[config.mk]
export PLATFORM = asap7
export DESIGN_NAME = uart_rx
export DESIGN_NICKNAME = d
export VERILOG_FILES = /design/src/rtl/uart_rx.sv
export SDC_FILE = /design/constraint.sdc
export NUM_CORES = 1
export LEC_CHECK = 0
export ABC_AREA = 0
export BUFFER_PORTS_ARGS = -buffer_cell BUFx4_ASAP7_75t_R
export CELL_PAD_IN_SITES_DETAIL_PLACEMENT = 1
export CELL_PAD_IN_SITES_GLOBAL_PLACEMENT = 2
export CORE_MARGIN = 1
export CORE_UTILIZATION = 36
export CORNER = BC
export CTS_CLUSTER_SIZE = 8
export DETAILED_ROUTE_END_ITERATION = 16
export GPL_ROUTABILITY_DRIVEN = 0
export PLACE_DENSITY = 0.69
export SLEW_MARGIN = 20
export SYNTH_ARGS = -nofsm -noshare
export SYNTH_HDL_FRONTEND = slang
export SYNTH_SLANG_ARGS = --single-unit
[constraint.sdc]
# times in ps, capacitances in fF
create_clock -name clk -period 460 [get_ports clk]
set_clock_uncertainty 15 [all_clocks]
set_input_delay 69 -clock clk [delete_from_list [all_inputs] [get_ports clk]]
set_output_delay 69 -clock clk [all_outputs]
set_load 2 [all_outputs]
[src/rtl/uart_rx.sv]
// 8N1 serial receiver: two-flop synchronizer, mid-bit sampling driven by a
// baud counter, and a single-entry valid/ready holding register.
module uart_rx #(
  parameter int CLKS_PER_BIT = 16,
  parameter int DATA_BITS    = 8
) (
  input  logic                 clk,
  input  logic                 rst_n,
  input  logic                 rxd,
  output logic [DATA_BITS-1:0] rx_data,
  output logic                 rx_valid,
  input  logic                 rx_ready,
  output logic                 frame_err,
  output logic                 overrun,
  output logic                 busy
);

  localparam int CNT_W = $clog2(CLKS_PER_BIT);
  localparam int IDX_W = $clog2(DATA_BITS);
  localparam logic [CNT_W-1:0] CNT_LAST = CNT_W'(CLKS_PER_BIT - 1);
  localparam logic [CNT_W-1:0] CNT_MID  = CNT_W'(CLKS_PER_BIT / 2 - 1);
  localparam logic [IDX_W-1:0] IDX_LAST = IDX_W'(DATA_BITS - 1);

  typedef enum logic [2:0] {
    S_IDLE,
    S_START,
    S_DATA,
    S_STOP,
    S_BREAK
  } state_t;

  state_t               state, state_nx;
  logic                 sync1, rxd_s;
  logic [CNT_W-1:0]     baud_cnt;
  logic [IDX_W-1:0]     bit_idx;
  logic [DATA_BITS-1:0] shift_reg;
  logic                 bit_tick, mid_tick;
  logic                 shift_en, load, ovr_set, ferr_set;

  assign bit_tick = (baud_cnt == CNT_LAST);
  assign mid_tick = (baud_cnt == CNT_MID);
  assign busy     = (state != S_IDLE);

  always_ff @(posedge clk or negedge rst_n) begin
    if (!rst_n) begin
      sync1 <= 1'b1;
      rxd_s <= 1'b1;
    end else begin
      sync1 <= rxd;
      rxd_s <= sync1;
    end
  end

  always_ff @(posedge clk or negedge rst_n) begin
    if (!rst_n) state <= S_IDLE;
    else        state <= state_nx;
  end

  always_comb begin
    state_nx = state;
    shift_en = 1'b0;
    load     = 1'b0;
    ovr_set  = 1'b0;
    ferr_set = 1'b0;
    case (state)
      S_IDLE:  if (!rxd_s) state_nx = S_START;
      S_START: if (mid_tick) state_nx = rxd_s ? S_IDLE : S_DATA;
      S_DATA: begin
        if (bit_tick) begin
          shift_en = 1'b1;
          if (bit_idx == IDX_LAST) state_nx = S_STOP;
        end
      end
      S_STOP: begin
        if (bit_tick) begin
          if (rxd_s) begin
            if (!rx_valid || rx_ready) load = 1'b1;
            else                       ovr_set = 1'b1;
            state_nx = S_IDLE;
          end else begin
            ferr_set = 1'b1;
            state_nx = S_BREAK;
          end
        end
      end
      S_BREAK: if (rxd_s) state_nx = S_IDLE;
      default: state_nx = S_IDLE;
    endcase
  end

  // Shifting in from the MSB end places the first-received bit at bit 0
  // once DATA_BITS samples have been taken.
  always_ff @(posedge clk or negedge rst_n) begin
    if (!rst_n) begin
      baud_cnt  <= '0;
      bit_idx   <= '0;
      shift_reg <= '0;
    end else begin
      if (state_nx != state || bit_tick) baud_cnt <= '0;
      else                               baud_cnt <= baud_cnt + 1'b1;
      if (state != S_DATA) bit_idx <= '0;
      else if (shift_en)   bit_idx <= bit_idx + 1'b1;
      if (shift_en) shift_reg <= {rxd_s, shift_reg[DATA_BITS-1:1]};
    end
  end

  always_ff @(posedge clk or negedge rst_n) begin
    if (!rst_n) begin
      rx_data   <= '0;
      rx_valid  <= 1'b0;
      frame_err <= 1'b0;
      overrun   <= 1'b0;
    end else begin
      if (load) begin
        rx_data  <= shift_reg;
        rx_valid <= 1'b1;
      end else if (rx_valid && rx_ready) begin
        rx_valid <= 1'b0;
      end
      frame_err <= ferr_set;
      overrun   <= ovr_set;
    end
  end

endmodule

==> impl_metrics.yaml, run 1 <==
global_route:
  grt_util_m2: 0.1090
  grt_pass1_vias: 1260
  grt_max_degree: 32
  use_m4: 0.02358
  grt_busiest_layer: "M2"
  grt.overflow.total: 0
  m3_usage: 0.09113
  track_usage: 0.04959
  grt_pass1_wl_um: 557
power:
  clock_power_share: 0.172
  leakagePower_uw: 0.01147
  ir_worst_vdd_v: 0.002344
  powerDensity_nw_per_um2: 15970
  power_switching_uw: 132.7
  internal-power_uw: 275.8
  p_comb_frac: 0.394
  sw_frac_of_total: 0.3249
  seqPwrFrac: 0.434
setup_path:
  setup.worst_path.start_class: "register"
  worstPathArrival_ps: 251
  critical_path.top_delay_family: "simple AND/OR/NAND/NOR gates"
  cp_num_cells: 4
  cp_max_fo: 16
  worstSetupPathType: "register to register"
  worstPathCellList: "OR4x2 -> OR5x1 -> NAND2x1 -> OA21x2"
  critPathBufInv: 0
  cp-end-kind: "register"
  r2r_cells: 4
  critPathMaxStageDelay_ps: 74
  critPathRequiredTime_ps: 468
  crit_slowest_cell: "OR5x1"
logic_synthesis:
  synth_area_um2: 21.04
  yosys_warnings: 1
  postSynthCellCount: 137
  yosysTopAreaCellShare: 0.5586
  syn_avg_cell_area_um2: 0.1536
  synth_seq_cells: 31
  synth_top_area_cell: "DFFASRHQNx1"
  yosysSeqAreaShare: 0.5586
  synth_area_leaders: "DFFASRHQNx1 56%, NAND2x1 7.9%, OA21x2 7.8%"
  netlist-cell-type-count: 24
run:
  drv_cap: 0
clocking:
  clk_latency_ps: 36
  postCtsSetupRepairBufs: 0
  post_cts_resized: 0
  cts_buffers: 5
  cts_root_buffer: "BUFx2"
  cts.path.max_buffers: 2
  clkSinkCount: 31
  cts_hold_buf: 0
  cts_tree: "built"
  htree_levels: 2
  path_clk_slew_ps: 21
timing:
  finalSetupViolations: 0
  fin_tns_setup_ps: 0
  fin_crit_sh: 0.5287
  rsz0062_at_grt: "false"
  fmax_mhz: 4112
  hold_viol: 0
  worst_pin_slew_ps: 104.4
  slew_headroom: 0.6736
  maxSlewViolCount: 0
  min_period_ps: 243.2
floorplan:
  std_cell_rows: 28
  die-area_um2: 93.01
  start_util: 0.3655
  ios: 16
  core_area_um2: 57.56
  fp.dieW_um: 9.644
  dieHeight_um: 9.644
detailed_routing:
  vias_per_cell: 5.196
  ant_nets: 0
  drtPass1Iterations: 2
  vias: 1247
  wirelength_um: 325
  wl_per_cell_um: 1.354
  drc: 0
  drt_iter0_markers: 25
placement:
  hpwl_um: 232.6
  dpl-instance-area_um2: 24.79
  port_buffers: 15
  placed_cells: 232
final_layout:
  finish.instance_area_um2: 25.57
  finalNonFillerCells: 240
  final_nets: 187
  drive_gt1_frac: 0.3152
  area_growth_syn_to_layout_pct: 21.55
  fill_cells: 367
  diodes: 0
hold_path:
  worstHoldPathType: "register to register"
  hold_depth: 1
run_status:
  outcome: "complete, no violations"
-- metal layers --
metal,share of wire,vias to the layer above,wire [um]
M3,0.45,37,147
M4,0.058,13,19
M2,0.44,712,144
M7,0,-,0
M1,-,485,-
M6,0,0,0
M5,0.043,0,14
-- cell type report --
cell class | count | area, um2 | share of cell area
flip-flops and latches | 31 | 11.75 | 0.4595
multi-input cells | 74 | 7.421 | 0.2902
well taps | 56 | 1.633 | 0.06385
repair buffers | 15 | 1.531 | 0.05986
tie cells | 31 | 1.356 | 0.05302
inverters | 25 | 1.094 | 0.04276
clock buffers | 8 | 0.7873 | 0.03079
-- cells in the final DEF (no fill, tap or decap), drive strengths merged --
cell type and n:
OA211 3, OR4 2, BUF 23, TIEHI 31, XNOR2 1, OR3 6, OR5 1, OA21 16
NOR2 4, NAND2 19, INV 25, AND2 4, AO21 2, OAI21 2, DFFASRHQN 31, OR2 4
XOR2 4, AO22 1, AND3 5
-- power groups by stage --
stage	registers, uW	clock network, uW	logic, uW
3_5_place_dp	180	0	162
4_1_cts	178	72.0	162
6_report	177	70.3	161
5_1_grt	180	74.9	169
2_1_floorplan	167	0	135
3_3_place_gp	180	0	160
-- cell usage after synthesis (all sizes together) --
library cell  number
DFFASRHQN         31
INV               25
NAND2             19
OA21              16
BUF                6
OR3                6
AND3               5
AND2               4
NOR2               4
OR2                4
XOR2               4
OA211              3
AO21               2
OAI21              2
OR4                2
AO22               1
OR5                1
TIEHI              1
XNOR2              1
-- metrics by stage --
step	utilization	hold WS, ps	setup WS [ps]	total power, uW
final	0.4443	16.17	216.8	408.5
after global routing	0.4443	16.22	207.4	424.4
after CTS	0.4443	16.40	215.1	411.8
after detailed placement	0.4306	16.18	220.6	342.1
after global placement	0.4306	16.03	223.2	339.7
after floorplan	-	15.83	247.5	302.4
-- worst paths after layout --
kind | endpoint | from | slack [ps]
setup reg to reg | rx_data[4] | baud_cnt[0] | 217
hold reg to reg | rxd_s | sync1 | 16
max in group asynchronous | sync1 | rst_n | 370
min in group asynchronous | rx_data[3] | rst_n | 24
setup / recovery | rx_data[4] | baud_cnt[0] | 217
hold / removal | rxd_s | sync1 | 16
-- worst register-to-register path: cells and delay by family (launching register included) --
kind            cells  stage delay [ps]
compound gates      1               18
flops               1               56
simple gates        3              141
-- cells by family (layout without fill, tap and decap cells) --
group,after synthesis,in the layout,synth area share
AO/OA/AOI/OAI,24,24,0.1199
XOR/XNOR,5,5,0.03812
buffers and inverters,31,48,0.08663
flip-flops,31,31,0.5586
other,1,31,0.002079
AND/OR/NAND/NOR,45,45,0.1947
Note: power is estimated with default switching activity, not from simulation.
==> run 2, diff against run 1 <==
Settings changed: ABC_AREA 0 to 1.
Clock period 460 ps to 230 ps, I/O delays scaled along.
==> impl_metrics.yaml, run 2 <==
final_layout:
  diodes: 0
  mostFrequentLayoutCells: "31 x DFFASRHQNx1, 31 x TIEHIx1, 29 x INVx1, 20 x NOR2x1, 15 x BUFx4"
  fill_cells: 389
  area_growth_syn_to_layout_pct: 23.59
  drive_gt1_frac: 0.2277
  finish.instance_area_um2: 27.43
  final_nets: 205
timing:
  fin_crit_sh: 0.9228
  slew_headroom: 0.8117
  min_period_ps: 212.2
  hold_slack_ps: 4.287
  maxSlewViolCount: 0
  finalSetupViolations: 0
  worst_pin_slew_ps: 60.24
  hold_viol: 0
  fin_tns_setup_ps: 0
  rsz0062_at_grt: "false"
  fmax_mhz: 4712
detailed_routing:
  ant_nets: 0
  drt_iter0_markers: 20
  drc: 0
  wl_per_cell_um: 1.318
  vias: 1310
  wirelength_um: 340
  drtPass1Iterations: 2
  vias_per_cell: 5.078
logic_synthesis:
  syn_avg_cell_area_um2: 0.1510
  synth.most_common_cell: "DFFASRHQNx1"
  synth_area_leaders: "DFFASRHQNx1 53%, NOR2x1 7.9%, INVx1 5.7%"
  synth_area_um2: 22.19
  synth_top_area_cell: "DFFASRHQNx1"
  yosysTopAreaCellShare: 0.5296
  synth.top_cells.by_count: "31 x DFFASRHQNx1, 29 x INVx1, 20 x NOR2x1"
  postSynthCellCount: 147
  synth_seq_cells: 31
  yosys_most_used_dff: "DFFASRHQNx1"
  asyncSetResetFlopFracSynth: 1.000
  yosys_warnings: 1
  netlist-cell-type-count: 28
  yosysSeqAreaShare: 0.5296
setup_path:
  critPathRequiredTime_ps: 181
  crit_end: "busy"
  worstReg2RegEnd: "rx_data[7]"
  cp-end-kind: "output pin"
  worstSetupPathType: "register to output pin"
  setup.worst_path.start_class: "register"
  worstPathArrival_ps: 163
  cp_max_fo: 6
  ff2ff_setup_slack_ps: 24
  rr_startpoint: "baud_cnt[0]"
  critPathLaunch: "state[2]"
  r2r_cells: 7
floorplan:
  std_cell_rows: 28
  ios: 16
  die-area_um2: 97.04
  start_util: 0.3775
  dieHeight_um: 9.851
  fp.dieW_um: 9.851
  core_area_um2: 58.79
clocking:
  htree_levels: 2
  cts_buffers: 5
  post_cts_resized: 0
  cts_tree: "built"
  path_clk_slew_ps: 21
  cts_hold_buf: 3
  cts.path.max_buffers: 2
  clk_latency_ps: 37
  clkSinkCount: 31
  cts_root_buffer: "BUFx2"
  postCtsSetupRepairBufs: 0
power:
  leakagePower_uw: 0.01420
  power_uw: 484.3
  ir_worst_vdd_v: 0.003746
  powerDensity_nw_per_um2: 17660
global_route:
  grt_max_degree: 32
  track_usage: 0.04767
  grt_pass1_vias: 1335
  grt.overflow.total: 0
  grt_pass1_wl_um: 593
run_status:
  outcome: "complete, no violations"
placement:
  hpwl_um: 262.1
  port_buffers: 15
  dpl-instance-area_um2: 26.39
run:
  drv_cap: 0
hold_path:
  worstHoldPathType: "input port to register"
-- run 2: worst max-delay path, cell delays in order (launching register included) --
cell	delay, ps
DFFASRHQNx1	67
INVx1	16
OR3x1	22
BUFx4	19
-- run 2: report_power, final --
group	total, uW	switching (uW)	internal (uW)	leakage, uW
registers	193	26.3	167	0.00343
clock network	138	68.5	69.4	0.000533
logic	153	88.8	64.5	0.0102
total	484	184	301	0.0142
-- run 2: cell families (layout without fill, tap and decap cells) --
group / count (synthesis) / after routing / share of synthesized area
other: 1 / 31 / 0.001971
xor gates and xnor gates: 4 / 4 / 0.02891
and+or+nand+nor: 48 / 48 / 0.2201
AOI/OAI and AO/OA: 26 / 26 / 0.1294
buffers and inverters: 37 / 62 / 0.09001
DFF: 31 / 31 / 0.5296
-- run 2: final cells by class --
| type | instances | area, um2 | area share |
|---|---|---|---|
| Timing Repair Buffer | 22 | 2.085 | 0.07602 |
| Sequential cell | 31 | 11.75 | 0.4285 |
| Tie cell | 31 | 1.356 | 0.04944 |
| Multi-Input combinational cell | 78 | 8.398 | 0.3062 |
| Tap cell | 56 | 1.633 | 0.05954 |
| Clock buffer | 8 | 0.7436 | 0.02711 |
| Inverter | 32 | 1.458 | 0.05316 |
-- run 2: how the worst min path moves through the flow --
| stage | start | endpoint | slack (ps) | cells past startpoint |
|---|---|---|---|---|
| CTS | rst_n | shift_reg[6] | 2 | 2 |
| finish | rx_ready | overrun | 4 | 3 |
| global placement | sync1 | rxd_s | 16 | 1 |
| floorplan | rst_n | rxd_s | -6 | 0 |
| detailed placement | sync1 | rxd_s | 17 | 1 |
| global route | rx_ready | overrun | 2 | 3 |
-- run 2: per-layer routing --
layer / vias up / routed length (um) / GRT usage
M7: - / 0 / 0
M6: 0 / 0 / 0
M2: 735 / 130 / 0.09321
M5: 0 / 12 / 0.02125
M4: 13 / 17 / 0.02081
M1: 522 / - / -
M3: 40 / 180 / 0.09783
-- run 2: metrics by stage --
stage | util | setup WS [ps] | cells
6_report | 0.4665 | 17.76 | 258
5_1_grt | 0.4665 | 11.12 | 258
4_1_cts | 0.4653 | 16.95 | 257
3_5_place_dp | 0.4489 | 26.16 | 246
3_3_place_gp | 0.4489 | 29.71 | 246
2_1_floorplan | - | 26.07 | 177
==> run 3, diff against run 2 <==
Clock period 230 ps to 260 ps, I/O delays scaled along.
==> impl_metrics.yaml, run 3 (same netlist as run 2, synthesis figures left out) <==
power:
  p_comb_frac: 0.295
  powerDensity_nw_per_um2: 15510
  clock_power_share: 0.286
  leakagePower_uw: 0.01409
  power_uw: 422.8
  internal-power_uw: 262.3
  ir_worst_vdd_v: 0.003192
  sw_frac_of_total: 0.3797
  seqPwrFrac: 0.419
  power_switching_uw: 160.5
final_layout:
  drive_gt1_frac: 0.2200
  multi_input_area_um2: 8.398
  area_growth_syn_to_layout_pct: 22.86
  diodes: 0
  final_util: 0.4638
  mostFrequentLayoutCells: "31 x DFFASRHQNx1, 31 x TIEHIx1, 29 x INVx1, 20 x NOR2x1, 15 x BUFx4"
  final_nets: 203
  seqCellArea_um2: 11.75
  fill_cells: 398
setup_path:
  critPathRequiredTime_ps: 206
  worstPathCellList: "INVx2 -> OR3x1 -> BUFx4"
  worstSetupPathType: "register to output pin"
  crit_slowest_cell: "DFFASRHQNx1"
  cp-end-kind: "output pin"
  setup.worst_path.start_class: "register"
  critPathBufInv: 2
  cp_max_fo: 6
  critPathMaxStageDelay_ps: 67
  worstPathArrival_ps: 164
  critical_path.top_delay_family: "flip-flops"
hold_path:
  worstHoldPathType: "input port to async pin"
timing:
  hold_viol: 0
  fmax_mhz: 4581
  worst_pin_slew_ps: 60.38
  min_period_ps: 218.3
  fin_tns_setup_ps: 0
  fin_crit_sh: 0.8396
  layout_setup_ws_ps: 41.71
  rsz0062_at_grt: "false"
  slew_headroom: 0.8113
  finalSetupViolations: 0
  maxSlewViolCount: 0
detailed_routing:
  drtPass1Iterations: 3
  wirelength_um: 329
  drc: 0
  vias: 1307
  ant_nets: 0
  vias_per_cell: 5.105
  wl_per_cell_um: 1.285
  drt_iter0_markers: 9
clocking:
  htree_levels: 2
  cts.path.max_buffers: 2
  cts_root_buffer: "BUFx2"
  cts_tree: "built"
  postCtsSetupRepairBufs: 0
  cts_hold_buf: 3
  path_clk_slew_ps: 22
  clk_latency_ps: 37
  cts_buffers: 5
  clkSinkCount: 31
  post_cts_resized: 0
floorplan:
  ios: 16
  std_cell_rows: 28
  dieHeight_um: 9.851
  fp.dieW_um: 9.851
  core_area_um2: 58.79
  die-area_um2: 97.04
  start_util: 0.3775
placement:
  hpwl_um: 254.4
  port_buffers: 15
  dp_slack_ps: 49.86
global_route:
  grt_pass1_vias: 1365
  track_usage: 0.04814
  grt_pass1_wl_um: 599
  grt_max_degree: 32
  grt.overflow.total: 0
run_status:
  outcome: "complete, no violations"
run:
  drv_cap: 0
run 3: changes by cell type in the layout (fill, tap and decap cells not counted):
cell   delta
BUFx2     -1
BUFx3     -1
run 3: area by class of cell:
cell class | count | share of cell area
Sequential cell | 31 | 0.4310
Timing Repair Buffer | 20 | 0.07059
Inverter | 32 | 0.05348
Tie cell | 31 | 0.04973
Multi-Input combinational cell | 78 | 0.3080
Clock buffer | 8 | 0.02727
Tap cell | 56 | 0.05989
run 3: metrics by stage:
step                      instance area [um2]  hold slack, ps  cells
after floorplan                         23.50          -1.792    177
after global placement                  26.30           16.53    245
after detailed placement                26.30           16.64    245
after CTS                               27.26           6.478    256
after global routing                    27.26           4.075    256
final                                   27.26           6.578    256
run 3: path summary, 6_finish.rpt:
check	start	end	slack, ps	cells after the start
max reg2reg	state[0]	rx_data[0]	45	7
max	state[0]	busy	42	3
min reg2reg	sync1	rxd_s	17	1
min	rst_n	state[2]	7	2
min in group clk	rx_ready	overrun	8	3
max in group asynchronous	rst_n	rxd_s	193	2
run 3: power by group through the flow:
stage               sequential (uW)  clock (uW)  combinational (uW)
global placement                181           0                 123
finish                          177         121                 125
CTS                             177         124                 126
detailed placement              182           0                 125
global route                    179         129                 131
floorplan                       172           0                 118
run 3: per-layer routing:
layer / vias up / routed length (um) / global-route usage
M1: 518 / - / -
M2: 739 / 127 / 0.09927
M3: 37 / 175 / 0.09911
M4: 13 / 14 / 0.01998
M5: 0 / 10 / 0.01605
M6: 0 / 0 / 0
M7: - / 0 / 0
